The PDK used here is ASAP7 with modified .lib files: the timing, capacitance and power values were changed, while the .lef, .gds and wire RC files are unchanged. All results below are for the modified .lib, and differ from what the original PDK gives.

<file path="config.mk">
export PLATFORM = asap7
export DESIGN_NAME = rc4_keystream_gen
export DESIGN_NICKNAME = d
export VERILOG_FILES = /design/src/rtl/rc4_keystream_gen.sv
export SDC_FILE = /design/constraint.sdc
export NUM_CORES = 1
export LEC_CHECK = 0
export BUFFER_PORTS_ARGS = -buffer_cell BUFx2_ASAP7_75t_R
export CAP_MARGIN = 40
export CORE_MARGIN = 1
export CORE_UTILIZATION = 60
export CORNER = TC
export CTS_BUF_LIST = BUFx4_ASAP7_75t_R
export DETAILED_ROUTE_END_ITERATION = 16
export GPL_TIMING_DRIVEN = 0
export PLACE_DENSITY = 0.79
export SKIP_LAST_GASP = 1
export SYNTH_ARGS = -nofsm -noshare
export SYNTH_HDL_FRONTEND = slang
export SYNTH_SLANG_ARGS = --single-unit
export TC_NLDM_LIB_FILES = /design/modified/asap7sc7p5t_AO_RVT_TT_nldm_211120.lib /design/modified/asap7sc7p5t_INVBUF_RVT_TT_nldm_220122.lib /design/modified/asap7sc7p5t_OA_RVT_TT_nldm_211120.lib /design/modified/asap7sc7p5t_SIMPLE_RVT_TT_nldm_211120.lib /design/modified/asap7sc7p5t_SEQ_RVT_TT_nldm_220123.lib
</file>
<file path="constraint.sdc">
# times in ps, capacitances in fF
create_clock -name clk -period 1470 [get_ports clk]
set_clock_uncertainty 10 [all_clocks]
set_input_delay 73.5 -clock clk [delete_from_list [all_inputs] [get_ports clk]]
set_output_delay 73.5 -clock clk [all_outputs]
set_load 5 [all_outputs]
</file>
<file path="src/rtl/rc4_keystream_gen.sv">
// 4-bit RC4 keystream generator: nibble key load, S-box init, KSA, then PRGA with ready/valid output.
// Define RC4_DROP_EN to discard the first DROP_N keystream nibbles.
module rc4_keystream_gen #(
   parameter int KEY_LEN = 16,
   parameter int DROP_N  = 16
) (
   input  logic       clk,
   input  logic       reset,
   input  logic       key_wr,
   input  logic [3:0] key_data,
   input  logic       start,
   input  logic       stop,
   input  logic       ks_ready,
   output logic       ks_valid,
   output logic [3:0] ks_data,
   output logic       busy
);

   typedef enum logic [2:0] {
      IDLE, INIT, KSA_J, KSA_SW, PR_I, PR_J, PR_SW, PR_OUT
   } state_t;

   localparam logic [3:0] KP_LAST = 4'(KEY_LEN - 1);

   state_t     state;
   logic [3:0] sbox [16];
   logic [3:0] key  [16];
   logic [3:0] i;
   logic [3:0] j;
   logic [3:0] kp;
   logic [3:0] kp_next;
   logic [3:0] pr_idx;
   logic [3:0] out_nib;

   if (KEY_LEN < 1 || KEY_LEN > 16) begin : g_bad_key_len
      $error("KEY_LEN must be in 1..16");
   end
   if (DROP_N < 0) begin : g_bad_drop_n
      $error("DROP_N must be non-negative");
   end

   // Output index is computed before the swap; the lookup returns the value that sits there after it.
   function automatic logic [3:0] swapped_lookup(input logic [3:0] t, input logic [3:0] ii,
                                                 input logic [3:0] jj, input logic [3:0] si,
                                                 input logic [3:0] sj, input logic [3:0] st);
      if (t == ii) return sj;
      if (t == jj) return si;
      return st;
   endfunction

   assign kp_next = (kp == KP_LAST) ? 4'd0 : kp + 4'd1;
   assign pr_idx  = sbox[i] + sbox[j];
   assign out_nib = swapped_lookup(pr_idx, i, j, sbox[i], sbox[j], sbox[pr_idx]);

`ifdef RC4_DROP_EN
   localparam int DCW = (DROP_N < 1) ? 1 : $clog2(DROP_N + 1);
   logic [DCW-1:0] drop_cnt;
`endif

   // S-box contents are don't-care after reset or stop, so they carry no reset.
   always_ff @(posedge clk) begin
      case (state)
         INIT: sbox[i] <= i;
         KSA_SW, PR_SW: begin
            sbox[i] <= sbox[j];
            sbox[j] <= sbox[i];
         end
         default: ;
      endcase
   end

   always_ff @(posedge clk) begin
      if (reset) begin
         state    <= IDLE;
         i        <= 4'd0;
         j        <= 4'd0;
         kp       <= 4'd0;
         ks_valid <= 1'b0;
         ks_data  <= 4'd0;
         busy     <= 1'b0;
         for (int k = 0; k < 16; k++) key[k] <= 4'd0;
`ifdef RC4_DROP_EN
         drop_cnt <= '0;
`endif
      end else if (stop) begin
         state    <= IDLE;
         ks_valid <= 1'b0;
         busy     <= 1'b0;
      end else begin
         case (state)
            IDLE: begin
               if (start) begin
                  state <= INIT;
                  busy  <= 1'b1;
                  i     <= 4'd0;
                  j     <= 4'd0;
                  kp    <= 4'd0;
`ifdef RC4_DROP_EN
                  drop_cnt <= '0;
`endif
               end else if (key_wr) begin
                  key[kp] <= key_data;
                  kp      <= kp_next;
               end
            end
            INIT: begin
               i <= i + 4'd1;
               if (i == 4'd15) state <= KSA_J;
            end
            KSA_J: begin
               j     <= j + sbox[i] + key[kp];
               state <= KSA_SW;
            end
            KSA_SW: begin
               kp <= kp_next;
               if (i == 4'd15) begin
                  i     <= 4'd0;
                  j     <= 4'd0;
                  state <= PR_I;
               end else begin
                  i     <= i + 4'd1;
                  state <= KSA_J;
               end
            end
            PR_I: begin
               i     <= i + 4'd1;
               state <= PR_J;
            end
            PR_J: begin
               j     <= j + sbox[i];
               state <= PR_SW;
            end
            PR_SW: begin
`ifdef RC4_DROP_EN
               if (drop_cnt != DCW'(DROP_N)) begin
                  drop_cnt <= drop_cnt + 1'b1;
                  state    <= PR_I;
               end else begin
                  ks_data  <= out_nib;
                  ks_valid <= 1'b1;
                  state    <= PR_OUT;
               end
`else
               ks_data  <= out_nib;
               ks_valid <= 1'b1;
               state    <= PR_OUT;
`endif
            end
            PR_OUT: begin
               if (ks_ready) begin
                  ks_valid <= 1'b0;
                  state    <= PR_I;
               end
            end
            default: state <= IDLE;
         endcase
      end
   end

endmodule

</file>
<file path="asap7_excerpts/config.mk">
# Some lines of asap7/config.mk
# A value set with ?= is a default, which the design's own settings replace.
export DONT_USE_CELLS          = *x1p*_ASAP7* *xp*_ASAP7*
export DONT_USE_CELLS          += SDF* ICG*
export PLACE_DENSITY ?= 0.60
export MIN_ROUTING_LAYER       ?= M2
export MIN_CLK_ROUTING_LAYER   ?= M4
export MAX_ROUTING_LAYER       ?= M7
</file>
<file path="asap7_excerpts/tech.lef">
# Some lines of asap7/lef/asap7_tech_1x_201209.lef
LAYER M2
  TYPE ROUTING ;
  DIRECTION HORIZONTAL ;
  WIDTH 0.018 ;
  PITCH 0.045 0.036 ;
END M2
LAYER M3
  TYPE ROUTING ;
  DIRECTION VERTICAL ;
  PITCH 0.036 ;
  WIDTH 0.018 ;
END M3
LAYER M4
  TYPE ROUTING ;
  DIRECTION HORIZONTAL ;
  PITCH 0.048 ;
  WIDTH 0.024 ;
END M4
LAYER M5
  TYPE ROUTING ;
  DIRECTION VERTICAL ;
  PITCH 0.048 ;
  WIDTH 0.024 ;
END M5
LAYER M6
  TYPE ROUTING ;
  DIRECTION HORIZONTAL ;
  PITCH 0.064 ;
  WIDTH 0.032 ;
END M6
LAYER M7
  TYPE ROUTING ;
  DIRECTION VERTICAL ;
  PITCH 0.064 ;
  WIDTH 0.032 ;
  TYPE ROUTING ;
  DIRECTION VERTICAL ;
END M7
# Some lines of asap7/lef/asap7sc7p5t_28_R_1x_220121a.lef
SITE asap7sc7p5t
  CLASS CORE ;
  SIZE 0.054 BY 0.270 ;
END asap7sc7p5t
</file>
<file path="asap7_excerpts/setRC.tcl">
# Some lines of asap7/setRC.tcl
# Resistance in kohm and capacitance in fF, per um of wire. Final timing uses extracted values instead.
set_layer_rc -layer M2 -resistance 4.62311E-02 -capacitance 1.84542E-01
set_layer_rc -layer M3 -resistance 3.63251E-02 -capacitance 1.53955E-01
set_layer_rc -layer M4 -resistance 2.03083E-02 -capacitance 1.89434E-01
set_layer_rc -layer M5 -resistance 1.93005E-02 -capacitance 1.71593E-01
set_layer_rc -layer M6 -resistance 1.18619E-02 -capacitance 1.76146E-01
set_layer_rc -layer M7 -resistance 1.25311E-02 -capacitance 1.47030E-01
set_wire_rc -signal -resistance 3.23151E-02 -capacitance 1.73323E-01
set_wire_rc -clock -resistance 5.13971E-02 -capacitance 1.44549E-01
</file>
<file path="asap7_excerpts/modified/cells.lib">
/* modified .lib (not the original values) */
/* Excerpt of the modified library that the flow read. It holds, for a selection of cell families,
   the type with the most total area after synthesis (run 1). It also covers part of the worst setup
   path after synthesis (run 1). Some of that path's arcs have their delay table, with only the
   index points near the path's slews and loads. Of an arc's conditions, only those that set its
   delay on the path are kept. The other tables are samples, cut to their first index points. All
   files have the units and conditions of the first. Everything else is left out. */
/* /design/modified/asap7sc7p5t_AO_RVT_TT_nldm_211120.lib (modified) */
library (asap7sc7p5t_AO_RVT_TT_nldm_211120) {
  delay_model : table_lookup;
  capacitive_load_unit (1,ff);
  leakage_power_unit : "1pW";
  time_unit : "1ps";
  voltage_unit : "1V";
  nom_voltage : 0.7;
  lu_table_template (delay_template_7x7_x1) {
    variable_1 : input_net_transition;
    variable_2 : total_output_net_capacitance;
  }
  cell (AOI211x1_ASAP7_75t_R) {
    area : 0.17496;
    pin (Y) {
      direction : output;
      function : "(!A1 * !B * !C) + (!A2 * !B * !C)";
      timing () {
        related_pin : "C";
        timing_sense : negative_unate;
        timing_type : combinational;
        when : "(!A1 * A2 * !B)";
        cell_fall (delay_template_7x7_x1) {
          index_1 ("20, 40, 80, 160");
          index_2 ("0.72, 1.44");
          values ( \
            "11.1288, 13.9437", \
            "14.6951, 18.5362", \
            "19.4032, 24.648", \
            "25.9769, 33.0572" \
          );
        }
      }
    }
    pin (A1) {
      direction : input;
      capacitance : 0.632441;
    }
    pin (A2) {
      direction : input;
      capacitance : 0.696895;
    }
    pin (B) {
      direction : input;
      capacitance : 0.678117;
    }
    pin (C) {
      direction : input;
      capacitance : 0.742426;
    }
  }
  cell (AOI21x1_ASAP7_75t_R) {
    area : 0.11664;
    leakage_power () {
      value : 120.611;
    }
    pin (Y) {
      direction : output;
      function : "(!A1 * !B) + (!A2 * !B)";
    }
    pin (A1) {
      direction : input;
      capacitance : 0.85664;
    }
    pin (A2) {
      direction : input;
      capacitance : 0.741733;
    }
    pin (B) {
      direction : input;
      capacitance : 0.873465;
    }
  }
}
/* /design/modified/asap7sc7p5t_INVBUF_RVT_TT_nldm_220122.lib (modified) */
library (asap7sc7p5t_INVBUF_RVT_TT_nldm_211120) {
  lu_table_template (delay_template_7x7_x1) {
    variable_1 : input_net_transition;
    variable_2 : total_output_net_capacitance;
  }
  cell (BUFx2_ASAP7_75t_R) {
    area : 0.0729;
    leakage_power () {
      value : 171.897;
    }
    pin (Y) {
      direction : output;
      function : "A";
      timing () {
        related_pin : "A";
        timing_sense : positive_unate;
        timing_type : combinational;
        cell_fall (delay_template_7x7_x1) {
          index_1 ("20, 40, 80");
          index_2 ("2.88, 5.76, 11.52, 23.04");
          values ( \
            "34.3284, 40.9798, 53.4991, 77.6402", \
            "42.7796, 49.5433, 61.982, 86.0156", \
            "54.4572, 61.569, 74.142, 98.384" \
          );
        }
      }
    }
    pin (A) {
      direction : input;
      capacitance : 0.534279;
    }
  }
  cell (INVx1_ASAP7_75t_R) {
    area : 0.04374;
    leakage_power () {
      value : 48.6009;
    }
    pin (Y) {
      direction : output;
      function : "!A";
      timing () {
        related_pin : "A";
        timing_sense : negative_unate;
        timing_type : combinational;
        cell_rise (delay_template_7x7_x1) {
          index_1 ("20, 40");
          index_2 ("1.44, 2.88");
          values ( \
            "22.9029, 31.7469", \
            "31.0479, 42.3542" \
          );
        }
      }
    }
    pin (A) {
      direction : input;
      capacitance : 0.533138;
    }
  }
}
/* /design/modified/asap7sc7p5t_OA_RVT_TT_nldm_211120.lib (modified) */
library (asap7sc7p5t_OA_RVT_TT_nldm_211120) {
  lu_table_template (delay_template_7x7_x1) {
    variable_1 : input_net_transition;
    variable_2 : total_output_net_capacitance;
  }
  power_lut_template (power_template_7x7_x1) {
    variable_1 : input_transition_time;
    variable_2 : total_output_net_capacitance;
  }
  cell (OA211x2_ASAP7_75t_R) {
    area : 0.11664;
    leakage_power () {
      value : 185.382;
    }
    pin (Y) {
      direction : output;
      function : "(A1 * B * C) + (A2 * B * C)";
      internal_power () {
        related_pin : "C";
        when : "(!A1 * A2 * B)";
        rise_power (power_template_7x7_x1) {
          index_1 ("5, 10");
          index_2 ("1.44, 2.88, 5.76");
          values ( \
            "0.218941, 0.226133, 0.235321", \
            "0.216648, 0.224002, 0.233821" \
          );
        }
      }
    }
    pin (A1) {
      direction : input;
      capacitance : 0.458806;
    }
    pin (A2) {
      direction : input;
      capacitance : 0.485894;
    }
    pin (B) {
      direction : input;
      capacitance : 0.370183;
    }
    pin (C) {
      direction : input;
      capacitance : 0.380187;
    }
  }
  cell (OA221x2_ASAP7_75t_R) {
    area : 0.23328;
    pin (Y) {
      direction : output;
      function : "(A1 * B1 * C) + (A1 * B2 * C) + (A2 * B1 * C) + (A2 * B2 * C)";
      timing () {
        related_pin : "A2";
        timing_sense : positive_unate;
        timing_type : combinational;
        when : "(!A1 * B1 * B2 * C)";
        cell_fall (delay_template_7x7_x1) {
          index_1 ("10, 20");
          index_2 ("1.44, 2.88");
          values ( \
            "54.74, 60.3984", \
            "58.8208, 64.4815" \
          );
        }
      }
    }
    pin (A1) {
      direction : input;
      capacitance : 0.814091;
    }
    pin (A2) {
      direction : input;
      capacitance : 0.872421;
    }
    pin (B1) {
      direction : input;
      capacitance : 0.796738;
    }
    pin (B2) {
      direction : input;
      capacitance : 0.857802;
    }
    pin (C) {
      direction : input;
      capacitance : 0.844237;
    }
  }
}
/* /design/modified/asap7sc7p5t_SIMPLE_RVT_TT_nldm_211120.lib (modified) */
library (asap7sc7p5t_SIMPLE_RVT_TT_nldm_211120) {
  lu_table_template (delay_template_7x7_x1) {
    variable_1 : input_net_transition;
    variable_2 : total_output_net_capacitance;
  }
  power_lut_template (power_template_7x7_x1) {
    variable_1 : input_transition_time;
    variable_2 : total_output_net_capacitance;
  }
  cell (AND3x1_ASAP7_75t_R) {
    area : 0.08748;
    leakage_power () {
      value : 70.532;
    }
    pin (Y) {
      direction : output;
      function : "(A * B * C)";
      timing () {
        related_pin : "A";
        timing_sense : positive_unate;
        timing_type : combinational;
        cell_rise (delay_template_7x7_x1) {
          index_1 ("5, 10");
          index_2 ("0.72, 1.44, 2.88");
          values ( \
            "24.9696, 29.2816, 36.6558", \
            "26.4469, 30.8127, 38.1022" \
          );
        }
      }
    }
    pin (A) {
      direction : input;
      capacitance : 0.660526;
    }
    pin (B) {
      direction : input;
      capacitance : 0.619377;
    }
    pin (C) {
      direction : input;
      capacitance : 0.618565;
    }
  }
  cell (FAx1_ASAP7_75t_R) {
    area : 0.20412;
    leakage_power () {
      value : 148.532;
    }
    pin (CON) {
      direction : output;
      function : "(!A * !B) + (!A * !CI) + (!B * !CI)";
      timing () {
        related_pin : "CI";
        timing_sense : negative_unate;
        timing_type : combinational;
        when : "(A * !B)";
        cell_fall (delay_template_7x7_x1) {
          index_1 ("20, 40, 80");
          index_2 ("0.72, 1.44");
          values ( \
            "22.0958, 27.1429", \
            "28.5967, 34.7243", \
            "37.3541, 45.3356" \
          );
        }
      }
    }
    pin (SN) {
      direction : output;
      function : "(A * B * !CI) + (A * !B * CI) + (!A * B * CI) + (!A * !B * !CI)";
    }
    pin (A) {
      direction : input;
      capacitance : 1.80869;
    }
    pin (B) {
      direction : input;
      capacitance : 1.97674;
    }
    pin (CI) {
      direction : input;
      capacitance : 1.47952;
    }
  }
  cell (NAND2x1_ASAP7_75t_R) {
    area : 0.08748;
    leakage_power () {
      value : 104.008;
    }
    pin (Y) {
      direction : output;
      function : "(!A) + (!B)";
      internal_power () {
        related_pin : "B";
        rise_power (power_template_7x7_x1) {
          index_1 ("5, 10");
          index_2 ("0.72, 1.44");
          values ( \
            "0.356767, 0.370959", \
            "0.342731, 0.35385" \
          );
        }
      }
    }
    pin (A) {
      direction : input;
      capacitance : 0.851557;
    }
    pin (B) {
      direction : input;
      capacitance : 0.851685;
    }
  }
  cell (NAND2x2_ASAP7_75t_R) {
    area : 0.1458;
    pin (Y) {
      direction : output;
      function : "(!A) + (!B)";
      timing () {
        related_pin : "B";
        timing_sense : negative_unate;
        timing_type : combinational;
        cell_fall (delay_template_7x7_x1) {
          index_1 ("40, 80, 160");
          index_2 ("1.44, 2.88");
          values ( \
            "20.3452, 26.6234", \
            "25.2525, 33.6386", \
            "30.437, 41.9429" \
          );
        }
      }
    }
    pin (A) {
      direction : input;
      capacitance : 1.65296;
    }
    pin (B) {
      direction : input;
      capacitance : 1.75399;
    }
  }
  cell (NOR2x1_ASAP7_75t_R) {
    area : 0.08748;
    leakage_power () {
      value : 96.8341;
    }
    pin (Y) {
      direction : output;
      function : "(!A * !B)";
      timing () {
        related_pin : "A";
        timing_sense : negative_unate;
        timing_type : combinational;
        cell_rise (delay_template_7x7_x1) {
          index_1 ("10, 20, 40, 80");
          index_2 ("2.88, 5.76, 11.52");
          values ( \
            "25.4961, 40.1187, 69.252", \
            "29.1352, 43.7944, 72.985", \
            "35.5562, 50.836, 80.0955", \
            "44.8084, 62.8645, 94.0274" \
          );
        }
      }
    }
    pin (A) {
      direction : input;
      capacitance : 1.1015;
    }
    pin (B) {
      direction : input;
      capacitance : 1.1189;
    }
  }
  cell (OR3x1_ASAP7_75t_R) {
    area : 0.08748;
    leakage_power () {
      value : 85.9443;
    }
    pin (Y) {
      direction : output;
      function : "(A) + (B) + (C)";
    }
    pin (A) {
      direction : input;
      capacitance : 0.567849;
    }
    pin (B) {
      direction : input;
      capacitance : 0.53094;
    }
    pin (C) {
      direction : input;
      capacitance : 0.531214;
    }
  }
  cell (OR4x1_ASAP7_75t_R) {
    area : 0.10206;
    pin (Y) {
      direction : output;
      function : "(A) + (B) + (C) + (D)";
      timing () {
        related_pin : "C";
        timing_sense : positive_unate;
        timing_type : combinational;
        cell_fall (delay_template_7x7_x1) {
          index_1 ("10, 20, 40, 80");
          index_2 ("2.88, 5.76, 11.52");
          values ( \
            "65.8254, 81.0533, 108.236", \
            "68.6115, 83.8539, 111.046", \
            "73.9031, 89.115, 116.355", \
            "82.7923, 98.3643, 125.743" \
          );
        }
      }
    }
    pin (A) {
      direction : input;
      capacitance : 0.572328;
    }
    pin (B) {
      direction : input;
      capacitance : 0.529781;
    }
    pin (C) {
      direction : input;
      capacitance : 0.525866;
    }
    pin (D) {
      direction : input;
      capacitance : 0.544543;
    }
  }
  cell (XNOR2x1_ASAP7_75t_R) {
    area : 0.17496;
    pin (Y) {
      direction : output;
      function : "(A * B) + (!A * !B)";
      timing () {
        related_pin : "B";
        timing_sense : positive_unate;
        timing_type : combinational;
        when : "A";
        cell_rise (delay_template_7x7_x1) {
          index_1 ("20, 40, 80");
          index_2 ("1.44, 2.88, 5.76");
          values ( \
            "41.0149, 46.8915, 57.1933", \
            "47.3208, 53.3785, 63.8789", \
            "56.8659, 63.0153, 73.6788" \
          );
        }
      }
    }
    pin (A) {
      direction : input;
      capacitance : 1.21565;
    }
    pin (B) {
      direction : input;
      capacitance : 1.21308;
    }
  }
  cell (XNOR2x2_ASAP7_75t_R) {
    area : 0.16038;
    leakage_power () {
      value : 333.517;
    }
    pin (Y) {
      direction : output;
      function : "(A * B) + (!A * !B)";
    }
    pin (A) {
      direction : input;
      capacitance : 0.778124;
    }
    pin (B) {
      direction : input;
      capacitance : 0.752278;
    }
  }
}
/* /design/modified/asap7sc7p5t_SEQ_RVT_TT_nldm_220123.lib (modified) */
library (asap7sc7p5t_SEQ_RVT_TT_nldm_220123) {
  lu_table_template (delay_template_7x7) {
    variable_1 : input_net_transition;
    variable_2 : total_output_net_capacitance;
  }
  power_lut_template (passive_power_template_7x1) {
    variable_1 : input_transition_time;
  }
  cell (DFFHQNx1_ASAP7_75t_R) {
    area : 0.2916;
    leakage_power () {
      value : 323.929;
    }
    pin (QN) {
      direction : output;
      function : "IQN";
      timing () {
        related_pin : "CLK";
        timing_sense : non_unate;
        timing_type : rising_edge;
        cell_fall (delay_template_7x7) {
          index_1 ("5, 10");
          index_2 ("0.72, 1.44");
          values ( \
            "45.3965, 50.6291", \
            "47.1353, 52.3665" \
          );
        }
      }
    }
    pin (CLK) {
      direction : input;
      capacitance : 0.384536;
      internal_power () {
        when : "(!D * !QN)";
        fall_power (passive_power_template_7x1) {
          index_1 ("5, 10, 20");
          values ( \
            "0.768942, 0.764343, 0.756438" \
          );
        }
      }
    }
    pin (D) {
      direction : input;
      capacitance : 0.452646;
    }
    ff (IQN,IQNN) {
      clocked_on : "CLK";
      next_state : "!D";
    }
  }
}
</file>
The following results are with the modified .lib, not the original.
## Yosys cells after proc, flatten, opt, wreduce, memory -nomap -nowiden

Memory sizes are Yosys's and may differ from the RTL's. A register that Yosys moved wholly into a read port is not among the register bits.
Cells that the tools add are included.

- Bitwise logic cells: 2
- Reduce and logical (&&, ||, !) cells: 16
- Add/sub/neg operators: 5
- Eq/ne operators: 16
- Multiplexer cells: 45

Operator list:

| kind | count |
|---|---|
| $mux 4 | 19 |
| $pmux 3 s8 | 1 |
| $mux 1 | 17 |
| $pmux 4 s4 | 1 |
| $add 4x4->4 | 3 |
| $eq 3x3->1 const B | 4 |
| $mux 3 | 4 |
| $pmux 4 s3 | 1 |
| $reduce_and 3->1 | 3 |
| $add 4x1->4 const B | 2 |
| $eq 4x4->1 | 2 |
| $eq 4x4->1 const B | 2 |
| $ne 2x2->1 const B | 4 |
| $pmux 4 s2 | 1 |
| $eq 3x2->1 const B | 2 |
| $reduce_and 2->1 | 3 |
| $reduce_or 2->1 | 3 |
| $reduce_and 4->1 | 1 |
| $reduce_bool 2->1 | 2 |
| $reduce_bool 4->1 | 1 |
| $reduce_or 4->1 | 1 |
| $eq 3x1->1 const B | 1 |
| $logic_not 3->1 | 1 |
| $ne 3x3->1 const B | 1 |
| other kinds (4) | 4 |

- Flip-flop bits (word level): 21
- Bits in writable memories: 128
- Output and inout port bits: 6
- Memories kept: 2
- Bits of input ports: 10
- Logic and storage cells: 93

Memory list:

| memory | words | bits a word | rd ports | clocked after Yosys merged registers in | write ports | line | RTL |
|---|---|---|---|---|---|---|---|
| key | 16 | 4 | 1 | 1 | 16 | 27 | `logic [3:0] key [16];` |
| sbox | 16 | 4 | 3 | 2 | 2 | 26 | `logic [3:0] sbox [16];` |

## Longest topological paths before layout

Gate-level depths: netlist (run 1).

- Depth in word-level cells: 8
- Mapped depth: 20
- Depth with buffers taken out: 17

## Worst setup path before layout (run 1)

No wires, ideal clock.

- Path kind: register -> register
- Start point: reg with a tool-made name
- End point: reg ks_data[0]
- Period minus slack after synthesis: 925.6 ps
- Data arrival time: 908.1 ps
- Slack: 544.4 ps
- Data required time: 1452.6 ps
- Library setup time: 7.4 ps
- Path buffers: 4
- Stages on the path, launching flop included: 20
- Path through: DFFHQNx1 -> BUFx3 -> BUFx2 -> BUFx2 -> OA211x2 -> OR3x1 -> OA211x2 -> NOR2x1 -> BUFx2 -> FAx1 -> INVx1 -> FAx1 -> INVx1 -> AOI211x1 -> OR4x1 -> XOR2x2 -> XNOR2x1 -> NAND2x2 -> OA21x2 -> OA221x2

RTL lines:

| item | line | RTL |
|---|---|---|
| to (signal assigned) | 144 | `ks_data <= out_nib;` |
| to (decl) | 15 | `output logic [3:0] ks_data,` |

## Use of the excerpt's cells after synthesis (run 1)

Instances and area:

| cell type | count | total area (µm²) |
|---|---|---|
| DFFHQNx1 | 161 | 46.948 |
| OA211x2 | 177 | 20.645 |
| NAND2x1 | 214 | 18.721 |
| AOI21x1 | 63 | 7.348 |
| INVx1 | 158 | 6.911 |
| OR3x1 | 77 | 6.736 |
| BUFx2 | 64 | 4.666 |
| AND3x1 | 38 | 3.324 |
| NOR2x1 | 35 | 3.062 |
| XNOR2x2 | 10 | 1.604 |
| OR4x1 | 13 | 1.327 |
| FAx1 | 6 | 1.225 |
| AOI211x1 | 4 | 0.700 |
| XNOR2x1 | 2 | 0.350 |
| OA221x2 | 1 | 0.233 |
| NAND2x2 | 1 | 0.146 |
| other types (20) | 297 | 30.603 |
| total | 1321 | 154.548 |

## Slew, load and delay along the worst setup path after synthesis (run 1)

No wires, ideal clock.

- Path kind: register -> register
- Launch clock arrival: 0.0 ps

Arc by arc:

| cell type | pins | edge in and out | slew at the input (ps) | load capacitance (fF) | cell delay (ps) | output arrival (ps) |
|---|---|---|---|---|---|---|
| DFFHQNx1 | CLK -> QN | rise -> fall | 0.0 | 0.63 | 43.0 | 43.0 |
| BUFx3 | A -> Y | fall -> fall | 18.0 | 5.69 | 34.7 | 77.7 |
| BUFx2 | A -> Y | fall -> fall | 22.3 | 5.73 | 41.9 | 119.6 |
| BUFx2 | A -> Y | fall -> fall | 30.3 | 6.08 | 46.1 | 165.7 |
| OA211x2 | B -> Y | fall -> fall | 32.0 | 0.53 | 61.2 | 226.9 |
| OR3x1 | B -> Y | fall -> fall | 18.1 | 0.36 | 39.7 | 266.5 |
| OA211x2 | B -> Y | fall -> fall | 14.4 | 1.10 | 54.1 | 320.7 |
| NOR2x1 | A -> Y | fall -> rise | 21.3 | 6.84 | 49.7 | 370.4 |
| BUFx2 | A -> Y | rise -> rise | 81.9 | 10.57 | 69.8 | 440.2 |
| FAx1 | CI -> CON | rise -> fall | 64.8 | 0.53 | 32.1 | 472.4 |
| INVx1 | A -> Y | fall -> rise | 38.3 | 1.81 | 33.2 | 505.5 |
| FAx1 | A -> CON | rise -> fall | 38.5 | 0.53 | 24.9 | 530.4 |
| INVx1 | A -> Y | fall -> rise | 36.2 | 2.72 | 39.2 | 569.6 |
| AOI211x1 | C -> Y | rise -> fall | 47.7 | 0.53 | 14.5 | 584.1 |
| OR4x1 | C -> Y | fall -> fall | 20.6 | 3.06 | 69.7 | 653.8 |
| XOR2x2 | B -> Y | fall -> rise | 41.2 | 2.34 | 76.3 | 730.2 |
| XNOR2x1 | B -> Y | rise -> rise | 27.9 | 3.27 | 50.9 | 781.0 |
| NAND2x2 | B -> Y | rise -> fall | 66.7 | 2.42 | 28.9 | 809.9 |
| OA21x2 | A2 -> Y | fall -> fall | 35.2 | 0.86 | 45.6 | 855.5 |
| OA221x2 | A2 -> Y | fall -> fall | 14.5 | 0.45 | 52.7 | 908.1 |

- Data arrival time: 908.1 ps
- Data required time: 1452.6 ps
- Slack: 544.4 ps

The following results are with the modified .lib, not the original.
==> impl_metrics.env, run 1 <==
export IMPL_status="finished clean"
export IMPL_hold_viol_final=0
export IMPL_post_drt_wl_per_cell_um=2.52
export IMPL_crit_arrival_ps=1158
export IMPL_synth_top_area_share=0.304
export IMPL_track_usage=0.138
export IMPL_worst_hold_path_endpoint="key[10][1]$_SDFFCE_PN0P_"
export IMPL_hpwl_mm=2.83
export IMPL_path_clk_slew_ps=35
export IMPL_ff2ff_path_depth=19
export IMPL_fp_row_count=59
export IMPL_slew_headroom=0.490
export IMPL_drive_gt1_frac=0.328
export IMPL_setup_violations_final=0
export IMPL_peakVddDrop_v=0.00127
export IMPL_final_nets=1373
export IMPL_syn_area_per_cell_um2=0.117
export IMPL_ys_ff_latch=161
export IMPL_via_count=12300
export IMPL_r2r_setup_slack_ps=401
export IMPL_post_dp_cell_area_um2=159
export IMPL_synth_area_leaders="DFFHQNx1, OA211x2, NAND2x1, OA21x2, AOI21x1"
export IMPL_io_pins=16
export IMPL_die_x_um=18.0
export IMPL_powerDensity_nw_per_um2=2370
export IMPL_p_leak_nw=187
export IMPL_synth_flop_cell="DFFHQNx1"
export IMPL_rsz0062_at_grt="no"
export IMPL_route_m4_wl_um=357
export IMPL_hp_class="input pin to flop"
export IMPL_crit_fanout=11
export IMPL_yosysUniqueCellTypes=36
export IMPL_worstMarginPinSlew_ps=163
export IMPL_fin_crit_ps=1069
export IMPL_syn2layout_area_growth_pct=6.41
export IMPL_critPathLaunchType="flop"
export IMPL_synth_cells=1321
export IMPL_cts_buffer_depth=2
export IMPL_holdPathStages=2
export IMPL_wl_m2_mm=1.27
export IMPL_slew_violations=0
export IMPL_yosysTopAreaCell="DFFHQNx1"
export IMPL_m3WireLength_mm=1.99
export IMPL_wl_mm=3.75
export IMPL_start_util=0.607
export IMPL_setup_tns_final_ps=0
export IMPL_grt_overflow=0
export IMPL_fin_crit_sh=0.727
export IMPL_dieArea_um2=326
export IMPL_io_buffers=14
export IMPL_viasPerCell=8.29
export IMPL_grt_pass1_vias=10800
export IMPL_die_h_um=18.0
export IMPL_end_kind="flop"
export IMPL_highest_layer="M7"
export IMPL_coreArea_um2=255
export IMPL_cts_buffers=17
export IMPL_synth_area_um2=155
export IMPL_stdcell_area_um2=164
export IMPL_max_cap_viol_count=0
export IMPL_pre_cts_ws_ps=425
export IMPL_cts_sinks=161
export IMPL_crit_required_ps=1559
export IMPL_cts_tree="done"
export IMPL_first_pass_iters=4
export IMPL_clk_latency_ps=107
export IMPL_grt_pass1_wl_mm=5.65
export IMPL_root_buffer="BUFx4"
export IMPL_diodes=0
export IMPL_ys_top_cells_by_count="NAND2x1, OA211x2, DFFHQNx1"
export IMPL_drtIter0Drc=355
export IMPL_r2r_end="ks_data[0]$_SDFFE_PP0P_"
export IMPL_grt_max_degree=19
export IMPL_gp_congestion=0.723
export IMPL_yosys_warnings=1
export IMPL_critPathKind="flop to flop"
export IMPL_post_synth_top_count_cell="NAND2x1"
export IMPL_yosysSeqAreaShare=0.304
export IMPL_ant_nets=0
export IMPL_synthArstFlopShare=0
export IMPL_cts_setup_buffers=0
export IMPL_drc=0
export IMPL_clock_fmax_mhz=936
export IMPL_synth_nets=1337
export IMPL_cts_htree_levels=4
export IMPL_hp_start="key_data[1]"
export IMPL_setup_slack_ps=401
==> layer usage <==
layer / track usage / vias up
M5: 0.0389 / 2
M4: 0.0223 / 110
M2: 0.294 / 6691
M1: - / 4644
M6: 0 / 2
M7: 0.00209 / -
M3: 0.310 / 888
==> metrics by stage <==
stage	power, W	hold WS (ps)	instances	util
2_1_floorplan	0.000294	57.1	1321	-
3_3_place_gp	0.000312	59.5	1453	0.624
3_5_place_dp	0.000313	59.9	1453	0.624
4_1_cts	0.000388	2.03	1486	0.645
5_1_grt	0.000397	1.09	1488	0.646
6_report	0.000389	7.36	1488	0.646
==> kinds of logic after synthesis <==
kind of cell / count (synthesis) / share of synthesized area
simple gates: 439 / 0.253
buf+inv: 243 / 0.0883
compound gates: 452 / 0.326
xor+xnor: 20 / 0.0209
flops: 161 / 0.304
fa+ha+maj: 6 / 0.00792
==> registers in the layout (all words and copies together), names as in the netlist, named ones only <==
register  flops
key          64
kp            4
ks_valid      1
sbox         64
ks_data       4
i             4
state         3
j             4
busy          1
==> cells in the final DEF (no fill, tap or decap), drive strengths merged, types with 35 or more instances in the layout <==
cell type / n
OA21: 74
NAND2: 215
AND3: 40
BUF: 116
INV: 167
AO21: 71
AOI21: 63
OAI21: 44
NOR2: 35
DFFHQN: 161
OA211: 177
OR3: 77
==> report_power, final <==
part	internal [W]	total, W	switching (W)
Combinational	0.0000627	0.000124	0.0000611
Clock	0.0000323	0.0000826	0.0000503
Sequential	0.000179	0.000183	0.00000384
==> repair_timing <==
action,4_1_cts,5_1_grt
resized for setup,0,0
hold buffers,1,2
hold endpoints to repair,1,3
==> final cells by class <==
| cell class | count | area (um2) |
|---|---|---|
| sequential | 161 | 46.9 |
| clock buffer | 17 | 1.74 |
| buffer | 82 | 6.56 |
| multi-input combinational | 917 | 94.0 |
| tap | 118 | 3.44 |
| inverter | 161 | 7.09 |
| clock inverter | 15 | 3.48 |
| timing repair buffer | 17 | 1.24 |
| fill | 1392 | 90.2 |
==> worst max-delay path: stages, from the launching register on <==
cell	delay, ps
DFFHQNx1	54
BUFx3	38
BUFx2	53
BUFx2	57
OA211x2	68
OR3x1	42
OA211x2	56
NOR2x1	72
BUFx2	89
FAx1	38
INVx1	36
FAx1	26
INVx1	45
AOI211x1	16
OR4x1	75
XOR2x2	87
XNOR2x1	59
NAND2x2	34
OA21x2	49
OA221x2	53
==> how the worst max path moves through the flow <==
stage | from | to | slack, ps
4_1_cts | flop | ks_data[0]$_SDFFE_PP0P_ | 420
2_1_floorplan | flop | ks_data[0]$_SDFFE_PP0P_ | 544
5_1_grt | flop | ks_data[0]$_SDFFE_PP0P_ | 386
3_3_place_gp | flop | ks_data[0]$_SDFFE_PP0P_ | 429
6_report | flop | ks_data[0]$_SDFFE_PP0P_ | 401
3_5_place_dp | flop | ks_data[0]$_SDFFE_PP0P_ | 425
(Power assumes the default switching activity.)
==> run 2: changes to the inputs <==
clock period = 1120 ps   (was 1470 ps; I/O delays follow)
The following results are with the modified .lib, not the original.
==> run 2 against run 1 <==
Routed wire length is 0.35% higher. Combinational power rose by 31%. Utilization is 0.11 points higher. Die area unchanged. Sequential share of layout area fell by 0.050 points. Clock power grew 32%. Largest cell class unchanged. Largest power group unchanged.
==> impl_metrics.env, run 2 (synthesis gave the netlist of run 1 again) <==
export IMPL_first_pass_iters=4
export IMPL_path_clk_slew_ps=36
export IMPL_cts_htree_levels=4
export IMPL_via_count=12300
export IMPL_crit_arrival_ps=1158
export IMPL_final_nets=1377
export IMPL_gr_usage_m4=0.0219
export IMPL_fin_crit_ps=1068
export IMPL_die_h_um=18.0
export IMPL_route_m4_wl_um=334
export IMPL_die_x_um=18.0
export IMPL_dieArea_um2=326
export IMPL_post_route_util=0.647
export IMPL_critPathMaxStageDelay_ps=89
export IMPL_combPwrFrac=0.319
export IMPL_final_instance_count_excl_fill=1492
export IMPL_slew_violations=0
export IMPL_grt_overflow=0
export IMPL_postCtsHoldBufs=7
export IMPL_viasPerCell=8.27
export IMPL_cts_buffers=17
export IMPL_fp_row_count=59
export IMPL_rsz0062_at_grt="no"
export IMPL_grtUsagem2=0.294
export IMPL_reg_top3="key x64, sbox x64"
export IMPL_start_util=0.607
export IMPL_clk_latency_ps=107
export IMPL_peakVddDrop_v=0.00167
export IMPL_crit_path_top_delay_cell="BUFx2"
export IMPL_hold_ws_ps=5.98
export IMPL_p_leak_nw=188
export IMPL_grt_max_degree=19
export IMPL_root_buffer="BUFx4"
export IMPL_cp_cell_sequence="BUFx3, BUFx2, BUFx2, OA211x2, OR3x1, OA211x2, NOR2x1, BUFx2, FAx1, INVx1, FAx1, INVx1, AOI211x1, OR4x1, XOR2x2, XNOR2x1, NAND2x2, OA21x2, OA221x2"
export IMPL_stdcell_area_um2=165
export IMPL_crit_top_cell="BUFx2"
export IMPL_post_dp_cell_area_um2=159
export IMPL_grt_pass1_vias=10800
export IMPL_powerDensity_nw_per_um2=3110
export IMPL_busiest_layer="M3"
export IMPL_hold_viol_final=0
export IMPL_io_pins=16
export IMPL_gp_congestion=0.723
export IMPL_crit_required_ps=1210
export IMPL_worstMarginPinSlew_ps=161
export IMPL_ant_nets=0
export IMPL_slew_headroom=0.496
export IMPL_fin_crit_sh=0.953
export IMPL_diodes=0
export IMPL_drc=0
export IMPL_post_drt_wl_per_cell_um=2.52
export IMPL_grt_pass1_wl_mm=5.66
export IMPL_setup_violations_final=0
export IMPL_cts_setup_buffers=0
export IMPL_max_cap_viol_count=0
export IMPL_coreArea_um2=255
export IMPL_io_buffers=14
export IMPL_placedCellCount=1453
export IMPL_hpwl_mm=2.83
export IMPL_wl_mm=3.77
export IMPL_clock_fmax_mhz=937
export IMPL_cts_buffer_depth=2
export IMPL_hp_class="input pin to flop"
export IMPL_cts_tree="done"
export IMPL_layout_common_cells="NAND2x1, OA211x2, DFFHQNx1"
export IMPL_use_m3=0.310
export IMPL_syn2layout_area_growth_pct=6.59
export IMPL_status="finished clean"
export IMPL_p_int_w=0.000360
export IMPL_critPathLaunchType="flop"
export IMPL_setup_tns_final_ps=0
export IMPL_p_sw_frac=0.297
export IMPL_track_usage=0.138
export IMPL_critPathKind="flop to flop"
export IMPL_final_common_cell="NAND2x1"
export IMPL_wl_m2_mm=1.29
export IMPL_cts_sinks=161
export IMPL_drive_gt1_frac=0.330
export IMPL_power_frac_seq=0.469
export IMPL_p_sw_w=0.000152
export IMPL_crit_fanout=11
export IMPL_drtIter0Drc=412
export IMPL_m3WireLength_mm=2.01
export IMPL_end_kind="flop"
export IMPL_post_cts_resized=0
export IMPL_clockPowerShare=0.212
run 2: final cells by class:
| class | instances | area (um2) |
|---|---|---|
| multi-input cells | 917 | 94.0 |
| fillers | 1388 | 89.9 |
| flip-flops and latches | 161 | 46.9 |
| inverters | 161 | 7.09 |
| plain buffers | 82 | 6.56 |
| clock inverters | 15 | 3.48 |
| well taps | 118 | 3.44 |
| clock buffers | 17 | 1.74 |
| repair buffers | 21 | 1.53 |
run 2: metrics by stage:
step | power [W] | setup WS (ps)
final | 0.000512 | 52.2
after global routing | 0.000521 | 35.7
after CTS | 0.000509 | 69.8
after detailed placement | 0.000410 | 75.1
after global placement | 0.000409 | 78.8
after floorplan | 0.000386 | 194
run 2: per-layer routing:
metal,up-vias,part of all wire
M7,-,0.0016
M6,2,0
M5,2,0.035
M4,114,0.089
M3,837,0.53
M2,6725,0.34
M1,4652,-
run 2: worst paths after layout:
kind / endpoint / cells past startpoint / from / slack (ps)
setup reg to reg: ks_data[0]$_SDFFE_PP0P_ / 19 / flop / 52
hold reg to reg: ks_data[2]$_SDFFE_PP0P_ / 2 / ks_data[2]$_SDFFE_PP0P_ / 58
hold / removal: ks_valid$_SDFFE_PP0P_ / 4 / stop / 6
setup / recovery: ks_data[0]$_SDFFE_PP0P_ / 19 / flop / 52
run 2: worst max-delay path, delay by kind of cell, from the launching register on:
family	cells	cell delay, ps
buf+inv	6	318
flops	1	54
xor+xnor	2	144
simple gates	4	223
fa+ha+maj	2	64
compound gates	5	243
run 2: power by group through the flow:
stage	Clock (W)	Sequential, W	Combinational [W]
after floorplan	0	0.000249	0.000137
after global placement	0	0.000250	0.000159
after detailed placement	0	0.000250	0.000160
after CTS	0.000109	0.000240	0.000161
after global routing	0.000114	0.000240	0.000167
final	0.000109	0.000240	0.000163
==> run 3: changes to the inputs <==
MAX_ROUTING_LAYER = M5   (was unset)
The following results are with the modified .lib, not the original.
==> run 3 against run 2 <==
Flip-flop and latch count is the same. Power is essentially flat. Die area is the same. Register-to-register slack lost 2 ps. Non-clock buffer count is the same. Clock power is essentially flat. Worst hold slack lost 0.24 ps. Routed wire length is the same. Sequential share of layout area is the same. Global-route usage grew 4.2 points. Clock-buffer cell count is the same. Critical path type unchanged. Critical endpoint unchanged. Largest cell class unchanged.
==> impl_metrics.env, run 3 (synthesis gave the netlist of run 1 again) <==
export IMPL_layout_common_cells="NAND2x1, OA211x2, DFFHQNx1"
export IMPL_cp_cell_sequence="BUFx3, BUFx2, BUFx2, OA211x2, OR3x1, OA211x2, NOR2x1, BUFx2, FAx1, INVx1, FAx1, INVx1, AOI211x1, OR4x1, XOR2x2, XNOR2x1, NAND2x2, OA21x2, OA221x2"
export IMPL_cts_buffer_depth=2
export IMPL_final_common_cell="NAND2x1"
export IMPL_grt_pass1_wl_mm=5.67
export IMPL_slew_headroom=0.508
export IMPL_end_kind="flop"
export IMPL_io_pins=16
export IMPL_drc=0
export IMPL_max_cap_viol_count=0
export IMPL_fin_crit_sh=0.955
export IMPL_start_util=0.607
export IMPL_die_x_um=18.0
export IMPL_status="finished clean"
export IMPL_crit_cells=19
export IMPL_clk_latency_ps=107
export IMPL_setup_tns_final_ps=0
export IMPL_clock_fmax_mhz=935
export IMPL_coreArea_um2=255
export IMPL_post_route_util=0.647
export IMPL_drive_gt1_frac=0.330
export IMPL_die_h_um=18.0
export IMPL_track_usage=0.180
export IMPL_ff2ff_path_depth=19
export IMPL_worstMarginPinSlew_ps=157
export IMPL_grt_pass1_vias=10800
export IMPL_cts_tree="done"
export IMPL_m3WireLength_mm=2.02
export IMPL_wl_mm=3.77
export IMPL_crit_buf_inv=6
export IMPL_post_drt_wl_per_cell_um=2.52
export IMPL_cts_buffers=17
export IMPL_powerDensity_nw_per_um2=3110
export IMPL_endpoint="ks_data[0]$_SDFFE_PP0P_"
export IMPL_r2r_setup_slack_ps=50
export IMPL_setup_violations_final=0
export IMPL_crit_fanout=11
export IMPL_route_m4_wl_um=310
export IMPL_cp_top_family="buffers and inverters"
export IMPL_crit_arrival_ps=1159
export IMPL_wl_m2_mm=1.30
export IMPL_io_buffers=14
export IMPL_postCtsHoldBufs=7
export IMPL_critPathKind="flop to flop"
export IMPL_hp_class="input pin to flop"
export IMPL_p_leak_nw=188
export IMPL_drtIter0Drc=418
export IMPL_first_pass_iters=4
export IMPL_highest_layer="M5"
export IMPL_grt_overflow=0
export IMPL_fp_row_count=59
export IMPL_critPathMaxStageDelay_ps=89
export IMPL_peakVddDrop_v=0.00167
export IMPL_crit_required_ps=1209
export IMPL_cts_htree_levels=4
export IMPL_cts_sinks=161
export IMPL_final_nets=1377
export IMPL_grt_max_degree=19
export IMPL_hold_ws_ps=5.75
export IMPL_slew_violations=0
export IMPL_crit_top_cell="BUFx2"
export IMPL_crit_path_top_delay_cell="BUFx2"
export IMPL_gp_congestion=0.832
export IMPL_r2r_end="ks_data[0]$_SDFFE_PP0P_"
export IMPL_hpwl_mm=2.83
export IMPL_ant_nets=0
export IMPL_critPathLaunchType="flop"
export IMPL_syn2layout_area_growth_pct=6.59
export IMPL_post_cts_resized=0
export IMPL_via_count=12200
export IMPL_fin_crit_ps=1070
export IMPL_holdPathStages=3
export IMPL_cts_setup_buffers=0
export IMPL_diodes=0
export IMPL_hold_viol_final=0
export IMPL_root_buffer="BUFx4"
export IMPL_viasPerCell=8.21
export IMPL_rsz0062_at_grt="no"
export IMPL_path_clk_slew_ps=38
export IMPL_reg_top3="key x64, sbox x64"
export IMPL_dieArea_um2=326
==> run 3: routing by layer <==
layer,track usage,vias up
M1,-,4652
M2,0.297,6719
M3,0.312,771
M4,0.0205,106
M5,0.0384,0
M6,-,0
M7,-,-
==> run 3: worst min-delay path by stage <==
stage / from / end / slack (ps)
2_1_floorplan: ks_data[1]$_SDFFE_PP0P_ / ks_data[1]$_SDFFE_PP0P_ / 57
4_1_cts: start / busy$_SDFFE_PP0P_ / 3
6_report: reset / state[1]$_SDFFE_PP0P_ / 6
3_5_place_dp: ks_data[2]$_SDFFE_PP0P_ / ks_data[2]$_SDFFE_PP0P_ / 60
5_1_grt: start / busy$_SDFFE_PP0P_ / 0.4
3_3_place_gp: ks_data[2]$_SDFFE_PP0P_ / ks_data[2]$_SDFFE_PP0P_ / 59
==> run 3: through the flow <==
step	power [W]	worst slack, ps	std cells	area [um2]
final	0.000512	50.3	1492	165
after global routing	0.000521	35.1	1492	165
after CTS	0.000509	69.6	1492	165
after detailed placement	0.000410	74.8	1453	159
after global placement	0.000409	78.6	1453	159
after floorplan	0.000386	194	1321	155
==> run 3: layout make-up <==
class / count / area, um2
plain buffers: 82 / 6.56
inverters: 161 / 7.09
clock buffers: 17 / 1.74
flip-flops and latches: 161 / 46.9
well taps: 118 / 3.44
fillers: 1388 / 89.9
multi-input cells: 917 / 94.0
repair buffers: 21 / 1.53
clock inverters: 15 / 3.48
==> run 3: worst reg2reg max path, delay by kind of cell, from the launching register on <==
kind | cells | stage delay [ps]
adders and majority gates | 2 | 64
and+or+nand+nor | 4 | 223
buffers and inverters | 6 | 326
xor gates and xnor gates | 2 | 146
AOI/OAI and AO/OA | 5 | 244
DFF | 1 | 54
==> run 3: where the power goes <==
part | switching, W | internal, W | total (W)
registers | 0.00000505 | 0.000235 | 0.000240
logic | 0.0000809 | 0.0000826 | 0.000164
clock network | 0.0000662 | 0.0000423 | 0.000109
